[src/rtl/hazard_scoreboard.sv]
// Decode-stall / branch-discard hazard unit built around a per-register pending-write scoreboard.
// Optional macro HAZARD_SCOREBOARD_STATS_EN adds saturating stall/discard activity counters.
module hazard_scoreboard #(
  parameter int NB_INFLIGHT    = 3,
  parameter int NB_REGS        = 32,
  parameter int ADDR_W         = 5,
  parameter int DISCARD_CYCLES = 2
) (
  input  logic              clk_i,
  input  logic              rst_i,
  input  logic              branch_i,
  output logic              ex_discard_request_o,
  input  logic              dec_valid_i,
  input  logic [ADDR_W-1:0] reg_raddr1_i,
  input  logic [ADDR_W-1:0] reg_raddr2_i,
  input  logic              dec_reg_write_i,
  input  logic [ADDR_W-1:0] dec_reg_addr_i,
  input  logic              ex_reg_write_i,
  input  logic [ADDR_W-1:0] ex_reg_addr_i,
  input  logic              reg_write_i,
  input  logic [ADDR_W-1:0] reg_waddr_i,
  output logic              dec_stall_request_o,
  output logic              err_o
`ifdef HAZARD_SCOREBOARD_STATS_EN
  ,
  output logic [31:0]       stall_count_o,
  output logic [31:0]       discard_count_o
`endif
);

  localparam int CW = $clog2(NB_INFLIGHT + 1);
  localparam int DW = $clog2(DISCARD_CYCLES + 1);
  localparam int NW = CW + 2;

  logic [CW-1:0] pending_q [NB_REGS];
  logic [CW-1:0] pending_d [NB_REGS];
  logic [DW-1:0] dcnt_q;
  logic          discard_q;
  logic          first_q;
  logic          err_q;

  logic srcHazard1;
  logic srcHazard2;
  logic destFull;
  logic stallReq;
  logic issueEn;
  logic retireEn;
  logic cancelEn;
  logic errSet;

  assign srcHazard1 = (reg_raddr1_i != '0) && (pending_q[reg_raddr1_i] != '0);
  assign srcHazard2 = (reg_raddr2_i != '0) && (pending_q[reg_raddr2_i] != '0);
  assign destFull   = dec_reg_write_i && (pending_q[dec_reg_addr_i] == CW'(NB_INFLIGHT));
  assign stallReq   = (dec_valid_i && (srcHazard1 || srcHazard2)) || destFull;

  assign issueEn  = dec_valid_i && dec_reg_write_i && (dec_reg_addr_i != '0)
                    && !stallReq && !discard_q;
  assign retireEn = reg_write_i && (reg_waddr_i != '0);
  // Only the instruction sitting in execute when the window opens gets killed.
  assign cancelEn = discard_q && first_q && ex_reg_write_i && (ex_reg_addr_i != '0);

  always_comb begin
    pending_d = pending_q;
    errSet    = 1'b0;
    pending_d[0] = '0;
    for (int r = 1; r < NB_REGS; r++) begin
      logic [NW-1:0] incV;
      logic [NW-1:0] decV;
      logic [NW-1:0] sumV;
      incV = NW'(issueEn && (dec_reg_addr_i == ADDR_W'(r)));
      decV = NW'(retireEn && (reg_waddr_i == ADDR_W'(r)))
           + NW'(cancelEn && (ex_reg_addr_i == ADDR_W'(r)));
      sumV = NW'(pending_q[r]) + incV;
      if (sumV < decV) begin
        pending_d[r] = '0;
        errSet       = 1'b1;
      end else if ((sumV - decV) > NW'(NB_INFLIGHT)) begin
        errSet = 1'b1;
      end else begin
        pending_d[r] = CW'(sumV - decV);
      end
    end
  end

  always_ff @(posedge clk_i or negedge rst_i) begin
    if (!rst_i) begin
      for (int r = 0; r < NB_REGS; r++) pending_q[r] <= '0;
      dcnt_q    <= '0;
      discard_q <= 1'b0;
      first_q   <= 1'b0;
      err_q     <= 1'b0;
    end else begin
      for (int r = 0; r < NB_REGS; r++) pending_q[r] <= pending_d[r];
      err_q   <= err_q | errSet;
      first_q <= branch_i && (dcnt_q == '0);
      if (branch_i) begin
        dcnt_q    <= DW'(DISCARD_CYCLES);
        discard_q <= 1'b1;
      end else if (dcnt_q != '0) begin
        dcnt_q    <= dcnt_q - DW'(1);
        discard_q <= (dcnt_q > DW'(1));
      end else begin
        discard_q <= 1'b0;
      end
    end
  end

  assign ex_discard_request_o = discard_q;
  assign dec_stall_request_o  = stallReq;
  assign err_o                = err_q;

`ifdef HAZARD_SCOREBOARD_STATS_EN
  logic [31:0] stallCnt_q;
  logic [31:0] discardCnt_q;

  always_ff @(posedge clk_i or negedge rst_i) begin
    if (!rst_i) begin
      stallCnt_q   <= '0;
      discardCnt_q <= '0;
    end else begin
      if (stallReq && (stallCnt_q != '1))
        stallCnt_q <= stallCnt_q + 32'd1;
      if (discard_q && (discardCnt_q != '1))
        discardCnt_q <= discardCnt_q + 32'd1;
    end
  end

  assign stall_count_o   = stallCnt_q;
  assign discard_count_o = discardCnt_q;
`endif

endmodule

[config.mk]
export PLATFORM = asap7
export DESIGN_NAME = hazard_scoreboard
export DESIGN_NICKNAME = d
export VERILOG_FILES = /design/src/rtl/hazard_scoreboard.sv
export SDC_FILE = /design/constraint.sdc
export NUM_CORES = 1
export LEC_CHECK = 0
export BUFFER_PORTS_ARGS = -buffer_cell BUFx2_ASAP7_75t_R
export CELL_PAD_IN_SITES_DETAIL_PLACEMENT = 2
export CELL_PAD_IN_SITES_GLOBAL_PLACEMENT = 2
export CORE_UTILIZATION = 38
export CORNER = BC
export CTS_CLUSTER_SIZE = 14
export DETAILED_ROUTE_END_ITERATION = 12
export GPL_ROUTABILITY_DRIVEN = 0
export PLACE_DENSITY = 0.88
export SYNTH_ARGS = -nofsm -noshare
export SYNTH_HDL_FRONTEND = slang
export SYNTH_SLANG_ARGS = --single-unit
[constraint.sdc]
# times in ps, capacitances in fF
create_clock -name clk_i -period 340 [get_ports clk_i]
set_input_delay 34 -clock clk_i [delete_from_list [all_inputs] [get_ports clk_i]]
set_output_delay 34 -clock clk_i [all_outputs]
set_load 5 [all_outputs]
# ---- Yosys cells after proc, flatten, opt, wreduce, memory -nomap -nowiden
# Cells that the tools add are included.
dict set report word_totals {
  regBits 67
  latch_bits 0
  mem_bits_rw 0
  rom_bits 0
  in_bits 32
  output_inout_bits 3
  word_cells 581
  memories 0
}
dict set report classes {
  add_sub_neg 94
  multipliers 0
  div 0
  magnitude_cmp 66
  eq_ne 125
  n_shift 0
  muxes 137
  bitwise_logic 4
  n_reduce_logical 120
}
# op n
set op_table {}
lappend op_table {{$eq A5 B5 Y1 const B} 48}
lappend op_table {{$mux W2} 70}
lappend op_table {{$gt A4 B2 Y1 const B} 31}
lappend op_table {{$sub A3 B2 Y4} 31}
lappend op_table {{$eq A5 B4 Y1 const B} 24}
lappend op_table {{$logic_and A1 B1 Y1} 106}
lappend op_table {{$add A2 B1 Y3} 31}
lappend op_table {{$lt A3 B2 Y1} 31}
lappend op_table {{$mux W1} 64}
lappend op_table {{$add A1 B1 Y2} 31}
lappend op_table {{$ne A2 B2 Y1 const B} 31}
lappend op_table {{$eq A5 B3 Y1 const B} 12}
lappend op_table {{$bmux W2 S5} 3}
lappend op_table {{$eq A5 B2 Y1 const B} 6}
lappend op_table {{$reduce_bool A5 Y1} 5}
lappend op_table {{$ge A6 B6 Y1 const B} 3}
lappend op_table {{$not A5 Y6} 3}
lappend op_table {{$eq A5 B1 Y1 const B} 3}
lappend op_table {{$reduce_bool A2 Y1} 4}
lappend op_table {{$eq A2 B2 Y1 const B} 1}
lappend op_table {{$gt A2 B1 Y1 const B} 1}
lappend op_table {{$logic_not A1 Y1} 2}
lappend op_table {{$logic_not A2 Y1} 1}
lappend op_table {{$logic_or A1 B1 Y1} 2}
lappend op_table {{other kinds (2)} 2}

# ---- Logic depth before layout (Yosys ltp)
# Gate-level depths: netlist (run 1).
dict set report logic_depth {
  ltp_word 79
  ltp_mapped 15
  depth_no_buf 11
}

# ---- Least setup slack after synthesis (run 1)
# No wires, ideal clock.
dict set report synth_path {
  path_type {register to register}
  from {register pending_q[32] (netlist bit)}
  to {register err_q, in the netlist err_o}
  setup_ps 6.0
  arrival_ps 351.7
  required_ps 334.0
  setup_slack_ps -17.7
  stages_incl_launch_ff 14
  path_buffers 2
  period_less_slack_ps 357.7
  path_cell_list {DFFASRHQNx1 -> BUFx2 -> NAND3x1 -> OA211x2 -> OR3x1 -> AO33x2 -> OR3x1 -> AO21x1 -> BUFx6f -> OR5x1 -> AO32x1 -> OR5x1 -> OR5x1 -> OR4x1}
}
dict set report synth_via {
  elab_chain_len 78
  word_cells_on_any_way 239
  classes_between {62 x add/sub; 62 x order compare; 1 x eq/ne; 71 x mux; 1 x bitwise; 42 x reduce/logical}
}
# item line
set synth_rtl {}
lappend synth_rtl {{start: declaration} 35} ;# logic [CW-1:0] pending_q [NB_REGS];
lappend synth_rtl {{$bmux W2 S5, on equally long branches} {51, 52}}
lappend synth_rtl {{$mux W2, on equally long branches (2 in series)} {51, 52}}
lappend synth_rtl {{$reduce_bool A2 Y1, on equally long branches} {51, 52}}
lappend synth_rtl {{$logic_and A1 B1 Y1, on equally long branches} {51, 52}}
lappend synth_rtl {{$logic_or A1 B1 Y1} 54} ;# assign stallReq = (dec_valid_i && (srcHazard1 || srcHazard2)) || destFull;
lappend synth_rtl {{$logic_and A1 B1 Y1} 54}
lappend synth_rtl {{$logic_or A1 B1 Y1} 54}
lappend synth_rtl {{$logic_not A1 Y1} 57} ;# && !stallReq && !discard_q;
lappend synth_rtl {{(+61 left out)} n/a}
lappend synth_rtl {{$mux W1} 74} ;# if (sumV < decV) begin
lappend synth_rtl {{$mux W1} 77} ;# end else if ((sumV - decV) > NW'(NB_INFLIGHT)) begin
lappend synth_rtl {{$mux W1} 74}
lappend synth_rtl {{$mux W1} 77}
lappend synth_rtl {{$mux W1} 74}
lappend synth_rtl {{$mux W1} 77}
lappend synth_rtl {{$mux W1 (*)} 74}
lappend synth_rtl {{$or A1 B1 Y1 (*)} 94} ;# err_q <= err_q | errSet;
lappend synth_rtl {{end signal: assignment} 94}
lappend synth_rtl {{end: declaration} 40} ;# logic err_q;
# Mark *: on every way between the ends. The rest lies on a longest branch, timed or not. The select of a mux whose other input is x is not followed.
# A chain may end at the register's enable or synchronous reset.

# ---- Worst setup path after layout (run 1)
dict set report layout_path {
  from {register pending_q[41] (netlist bit)}
  to {register err_q, in the netlist err_o}
}
# Same word-level chain as after synthesis.

==> flow_metrics.env, run 1 <==
export IMPL_rsz0062_at_grt="yes"
export IMPL_root_buffer="BUFx4"
export IMPL_dp_slack_ps=-45.5
export IMPL_clkPwrFrac_pct=10.8
export IMPL_max_slew_margin_pct=43.3
export IMPL_seqPwrFrac_pct=26.0
export IMPL_post_drt_wl_per_cell_um=3.46
export IMPL_reg2reg_depth=14
export IMPL_drc=0
export IMPL_drive_gt1_share_pct=48.7
export IMPL_grt_pass1_wl_um=6630
export IMPL_grt_most_used_layer="M3"
export IMPL_hold_violations=0
export IMPL_switchingPower_mw=0.778
export IMPL_syn_cell_area_um2=113
export IMPL_dpl_hpwl_um=3440
export IMPL_antennaDiodeCount=0
export IMPL_clk_pin_slew_worst_paths_ps=16
export IMPL_grt_total_usage_pct=15.0
export IMPL_grt_pass1_vias=10400
export IMPL_cts_tree="built"
export IMPL_first_pass_iters=4
export IMPL_tightest_slew_ps=182
export IMPL_worstSetupPathType="reg2reg"
export IMPL_postLayoutSetupSlackWorst_ps=-24.6
export IMPL_timing_fmax_ghz=2.74
export IMPL_fin_area_um2=143
export IMPL_die_w_um=19.2
export IMPL_ys_ff_latch=67
export IMPL_final_setup_tns_ps=-128
export IMPL_cts_buffer_depth=2
export IMPL_final_cell_mix="BUFx3, AND2x2, AND3x1"
export IMPL_worst_r2r_startpoint="pending_q[41]$_DFF_PN0_"
export IMPL_ys_types=42
export IMPL_worstSkewPairLatency_ps=51
export IMPL_dieArea_um2=370
export IMPL_hold_depth=3
export IMPL_std_cell_rows=63
export IMPL_htree_levels=3
export IMPL_start_kind="register"
export IMPL_power_density_nw_per_um2=13800
export IMPL_placed_cell_area_um2=138
export IMPL_ir_worst_vdd_mv=4.84
export IMPL_fin_crit_ps=365
export IMPL_required_ps=385
export IMPL_pwr_share_comb_pct=63.3
export IMPL_intPower_mw=1.19
export IMPL_grt_start_max_net_pins=47
export IMPL_grt_m3_usage_pct=33.4
export IMPL_m2_usage_pct=32.3
export IMPL_failed_checks="setup timing"
export IMPL_worst_path_max_fanout=7
export IMPL_synth_avg_cell_area_um2=0.125
export IMPL_min_delay_start="branch_i"
export IMPL_cp_data_arrival_time_ps=410
export IMPL_routed_wl_um=4650
export IMPL_dieHeight_um=19.2
export IMPL_place_inst=1302
export IMPL_p_leak_nw=96.6
export IMPL_initial_core_util_pct=38.6
export IMPL_finClkSkew_ps=3.97
export IMPL_post_route_period_util_pct=107
export IMPL_drtIter0Drc=254
export IMPL_drv_cap=0
export IMPL_cts_buffers_inserted=9
export IMPL_synthCells=904
export IMPL_async_reset_ff_share_pct=100
export IMPL_ios=35
export IMPL_hp_class="in2reg"
export IMPL_layout_cells_non_filler=1345
export IMPL_vias=11200
export IMPL_end_kind="register"
export IMPL_cts_sinks=67
export IMPL_synth_warnings=1
export IMPL_areaGrowthSynthToFinish_pct=27.1
export IMPL_finalMaxSlewViolations=0
export IMPL_antenna_left=0
export IMPL_core_um2=292
export IMPL_yosysSeqAreaShare_pct=22.5
export IMPL_viasPerCell=8.34
export IMPL_final_common_cell="BUFx3"
export IMPL_setup_viol=14
export IMPL_nets=1248
export IMPL_status="finished, violations left"
export IMPL_use_m4_pct=3.93
export IMPL_numPortBuffers=34
export IMPL_startpoint="pending_q[41]$_DFF_PN0_"
export IMPL_grt_overflow=0
export IMPL_fin_util_pct=49.1
export IMPL_ys_flop_type="DFFASRHQNx1"
export IMPL_sw_frac_of_total_pct=39.5
==> routing by layer <==
layer	share of wire (%)	wire, um
M2	35	1600
M3	53	2450
M4	11	490
M5	2.3	109
M6	0	0
M7	0	0
==> flip-flops by register name (all words and copies together), names as in the netlist <==
signal                count
dcnt_q                    2
ex_discard_request_o      1
first_q                   1
err_o                     1
pending_q                62
==> power by group through the flow <==
stage	sequential (mW)	clock [mW]	combinational [mW]
floorplan	0.576	0	0.697
global placement	0.513	0	1.12
detailed placement	0.520	0	1.15
CTS	0.508	0.208	1.20
global route	0.516	0.220	1.28
finish	0.512	0.212	1.25
==> through the flow <==
step / total power, mW / hold slack [ps]
global route: 2.01 / 2.56
global placement: 1.63 / 41.5
floorplan: 1.27 / 17.1
detailed placement: 1.67 / 41.5
CTS: 1.92 / 3.71
finish: 1.97 / 5.13
==> path summary, 6_finish.rpt <==
| check | endpoint | slack (ps) |
|---|---|---|
| max | err_o$_DFF_PN0_ | -25 |
| min | first_q$_DFF_PN0_ | 5 |
| max reg2reg | err_o$_DFF_PN0_ | -25 |
| min reg2reg | dcnt_q[1]$_DFFE_PN0P_ | 43 |
| max in group asynchronous | pending_q[35]$_DFF_PN0_ | 250 |
| min in group asynchronous | pending_q[27]$_DFF_PN0_ | 10 |
==> worst max-delay path, cell delays in order, from the launching register on <==
cell	delay [ps]
DFFASRHQNx1	54
BUFx3	20
NAND2x1	7
OA211x2	26
OA21x2	17
OR4x1	29
NAND3x1	20
BUFx3	21
NAND2x2	9
BUFx6f	16
OR3x1	23
AO32x1	25
OR5x1	34
OR4x1	27
OR4x1	27
==> cells in the mapped netlist, types with 6 or more instances <==
master | count | area (um2)
AND5x1 | 13 | 1.52
OA211x2 | 35 | 4.08
AO32x1 | 16 | 1.87
AND2x2 | 82 | 7.17
AO33x2 | 6 | 0.875
DFFASRHQNx1 | 67 | 25.4
XNOR2x2 | 48 | 7.70
XOR2x2 | 40 | 6.42
OR5x1 | 12 | 1.40
OAI21x1 | 8 | 0.933
OR4x1 | 23 | 2.35
AO221x1 | 9 | 1.31
OR3x1 | 43 | 3.76
AND4x1 | 32 | 3.27
NAND3x1 | 7 | 1.12
AND3x1 | 79 | 6.91
OR2x2 | 23 | 2.01
OA31x2 | 8 | 1.75
AO21x1 | 27 | 2.36
NAND2x1 | 63 | 5.51
BUFx2 | 31 | 2.26
BUFx3 | 11 | 0.962
OA21x2 | 25 | 2.55
INVx1 | 71 | 3.11
AOI211x1 | 22 | 3.85
NOR2x1 | 47 | 4.11
AOI21x1 | 15 | 1.75
==> logic make-up after synthesis <==
| logic type | synth area share (%) |
|---|---|
| flip-flops | 22.5 |
| buffers and inverters | 6.50 |
| AO/OA/AOI/OAI | 23.0 |
| other | 0.0388 |
| XOR/XNOR | 12.5 |
| AND/OR/NAND/NOR | 35.5 |
==> repair_timing <==
action                                  in CTS  in global routing
endpoints found under the setup margin      14                 26
endpoints found under the hold margin        3                  0
resized for setup                           18                 13
setup buffers                               19                  8
cloned                                       1                  0
pin swaps                                   27                 28
hold buffers                                 1                  0
==> cell type report <==
type                            count  area [um2]
Clock buffer                       12        1.34
Tap cell                          126        3.67
Clock inverter                      2       0.146
Timing Repair Buffer              283        25.9
Sequential cell                    67        25.4
Inverter                           74        3.32
Multi-Input combinational cell    714        80.6
Fill cell                        1925         149
Tie cell                           67        2.93
(Power assumes the default switching activity.)
==> run 2, diff against run 1 <==
--- a/config.mk
+++ b/config.mk
@@ -13,7 +13,9 @@
 export CTS_CLUSTER_SIZE = 14
 export DETAILED_ROUTE_END_ITERATION = 12
 export GPL_ROUTABILITY_DRIVEN = 0
+export MAX_ROUTING_LAYER = M5
 export PLACE_DENSITY = 0.88
+export SKIP_LAST_GASP = 1
 export SYNTH_ARGS = -nofsm -noshare
 export SYNTH_HDL_FRONTEND = slang
 export SYNTH_SLANG_ARGS = --single-unit
==> flow_metrics.env, run 2 (synthesis results as in run 1) <==
export IMPL_status="finished, violations left"
export IMPL_failed_checks="setup timing"
export IMPL_drive_gt1_share_pct=49.2
export IMPL_grt_start_max_net_pins=41
export IMPL_worst_path_most_repeated_cell="BUFx3"
export IMPL_std_cell_rows=63
export IMPL_multi_input_area_um2=80.7
export IMPL_routed_wl_um=4930
export IMPL_p_leak_nw=97.0
export IMPL_antennaDiodeCount=0
export IMPL_endpoint="err_o$_DFF_PN0_"
export IMPL_drt_m2_wl_um=1680
export IMPL_sw_frac_of_total_pct=40.6
export IMPL_drtIter0Drc=263
export IMPL_regArea_um2=25.4
export IMPL_finClkSkew_ps=4.38
export IMPL_initial_core_util_pct=38.6
export IMPL_rsz0062_at_grt="yes"
export IMPL_final_cell_mix="BUFx3, AND2x2, AND3x1"
export IMPL_end_kind="register"
export IMPL_required_ps=385
export IMPL_vias=11200
export IMPL_grt_overflow=0
export IMPL_reg_top3="pending_q (62), dcnt_q (2)"
export IMPL_dpl_hpwl_um=3520
export IMPL_reg2reg_depth=14
export IMPL_startpoint="pending_q[34]$_DFF_PN0_"
export IMPL_route_m3_wl_um=2580
export IMPL_areaGrowthSynthToFinish_pct=27.5
export IMPL_die_w_um=19.2
export IMPL_cp_data_arrival_time_ps=415
export IMPL_fin_crit_ps=370
export IMPL_ir_worst_vdd_mv=4.15
export IMPL_worst_hold_slack_ps=3.78
export IMPL_max_slew_margin_pct=40.6
export IMPL_final_common_cell="BUFx3"
export IMPL_clkPwrFrac_pct=10.5
export IMPL_cts_tree="built"
export IMPL_grt_pass1_vias=10700
export IMPL_hp_class="in2async"
export IMPL_root_buffer="BUFx4"
export IMPL_setup_viol=16
export IMPL_top_register="pending_q"
export IMPL_cts_sinks=67
export IMPL_cts_buffer_depth=2
export IMPL_grt_total_usage_pct=20.8
export IMPL_dieHeight_um=19.2
export IMPL_switchingPower_mw=0.809
export IMPL_power_density_nw_per_um2=13900
export IMPL_htree_levels=3
export IMPL_worstSetupPathType="reg2reg"
export IMPL_post_drt_wl_per_cell_um=3.64
export IMPL_first_pass_iters=4
export IMPL_nets=1256
export IMPL_post_route_period_util_pct=109
export IMPL_crit_slowest_cell="DFFASRHQNx1"
export IMPL_routed_wl_m4_um=489
export IMPL_seqPwrFrac_pct=25.6
export IMPL_drc=0
export IMPL_postLayoutSetupSlackWorst_ps=-30.2
export IMPL_worst_r2r_startpoint="pending_q[34]$_DFF_PN0_"
export IMPL_finalMaxSlewViolations=0
export IMPL_pwr_share_comb_pct=63.9
export IMPL_cts_buffers_inserted=9
export IMPL_worstSkewPairLatency_ps=51
export IMPL_dp_slack_ps=-44.3
export IMPL_ios=35
export IMPL_viasPerCell=8.27
export IMPL_rr_endpoint="err_o$_DFF_PN0_"
export IMPL_drv_cap=0
export IMPL_numPortBuffers=34
export IMPL_largest_reg_flops=62
export IMPL_rrSetupSlack_ps=-30
export IMPL_core_um2=292
export IMPL_tightest_slew_ps=190
export IMPL_cpPeakStageDelay_ps=54
export IMPL_hold_violations=0
export IMPL_worst_path_max_fanout=5
export IMPL_final_fill_count=1916
export IMPL_antenna_left=0
export IMPL_intPower_mw=1.18
export IMPL_start_kind="register"
export IMPL_clk_pin_slew_worst_paths_ps=21
export IMPL_timing_fmax_ghz=2.70
export IMPL_grt_pass1_wl_um=6980
export IMPL_fin_util_pct=49.3
export IMPL_final_setup_tns_ps=-168
export IMPL_critical_path_cell_chain="BUFx3, NAND2x1, OA211x2, OA21x2, OR4x1, NAND3x1, BUFx3, NAND2x1, BUFx3, OA31x2, OA211x2, OR5x1, OR5x1, OR4x1"
export IMPL_dieArea_um2=370
-- run 2: cell types whose count changed in the layout (fill, tap and decap cells not counted), moves of 2 or more --
cell,delta
BUFx8,-2
BUFx3,+9
BUFx6f,-4
BUFx2,+2
INVx3,+2
INVx5,+2
-- run 2: cell type report --
cell class                      count  area share [%]
Multi-Input combinational cell    714            56.1
Clock inverter                      6           0.345
Inverter                           74            2.31
Sequential cell                    67            17.7
Timing Repair Buffer              291            18.3
Clock buffer                       10           0.689
Tap cell                          126            2.55
Tie cell                           67            2.04
-- run 2: worst min-delay path by stage --
| stage | endpoint | from | slack [ps] |
|---|---|---|---|
| 6_report | pending_q[26]$_DFF_PN0_ | rst_i | 4 |
| 2_1_floorplan | dcnt_q[0]$_DFFE_PN0P_ | rst_i | 17 |
| 3_3_place_gp | dcnt_q[1]$_DFFE_PN0P_ | dcnt_q[0]$_DFFE_PN0P_ | 41 |
| 4_1_cts | first_q$_DFF_PN0_ | branch_i | 3 |
| 5_1_grt | first_q$_DFF_PN0_ | branch_i | 1 |
| 3_5_place_dp | dcnt_q[1]$_DFFE_PN0P_ | dcnt_q[0]$_DFFE_PN0P_ | 42 |
-- run 2: power groups by stage --
stage / clock network [mW] / logic [mW] / registers, mW
6_report: 0.209 / 1.27 / 0.511
5_1_grt: 0.217 / 1.30 / 0.514
4_1_cts: 0.208 / 1.23 / 0.508
3_5_place_dp: 0 / 1.15 / 0.517
3_3_place_gp: 0 / 1.12 / 0.512
2_1_floorplan: 0 / 0.697 / 0.576
-- run 2: critical path, delay by kind of cell, from the launching register on --
kind / cells / cell delay (ps)
flops: 1 / 54
buf+inv: 3 / 58
simple gates: 7 / 161
compound gates: 4 / 89
-- run 2: through the flow --
stage | instances | instance area [um2] | power (mW)
after detailed placement | 1301 | 138 | 1.67
after CTS | 1350 | 143 | 1.95
after global routing | 1355 | 144 | 2.03
after global placement | 1301 | 138 | 1.63
final | 1355 | 144 | 1.99
after floorplan | 970 | 116 | 1.27
-- run 2: layer usage --
layer,GRT usage [%],share of wire [%]
M2,32.7,34
M3,36.1,52
M4,4.46,9.9
M5,3.65,3.8
M6,-,0
M7,-,0
-- run 2: timing repair --
item                                   in CTS  in global routing
gates cloned                                2                  0
endpoints found under the hold margin       3                  3
resized for setup                          15                 10
setup buffers                              31                  9
setup endpoints to repair                  19                 32
pin swaps                                  42                 32
hold buffers                                1                  1
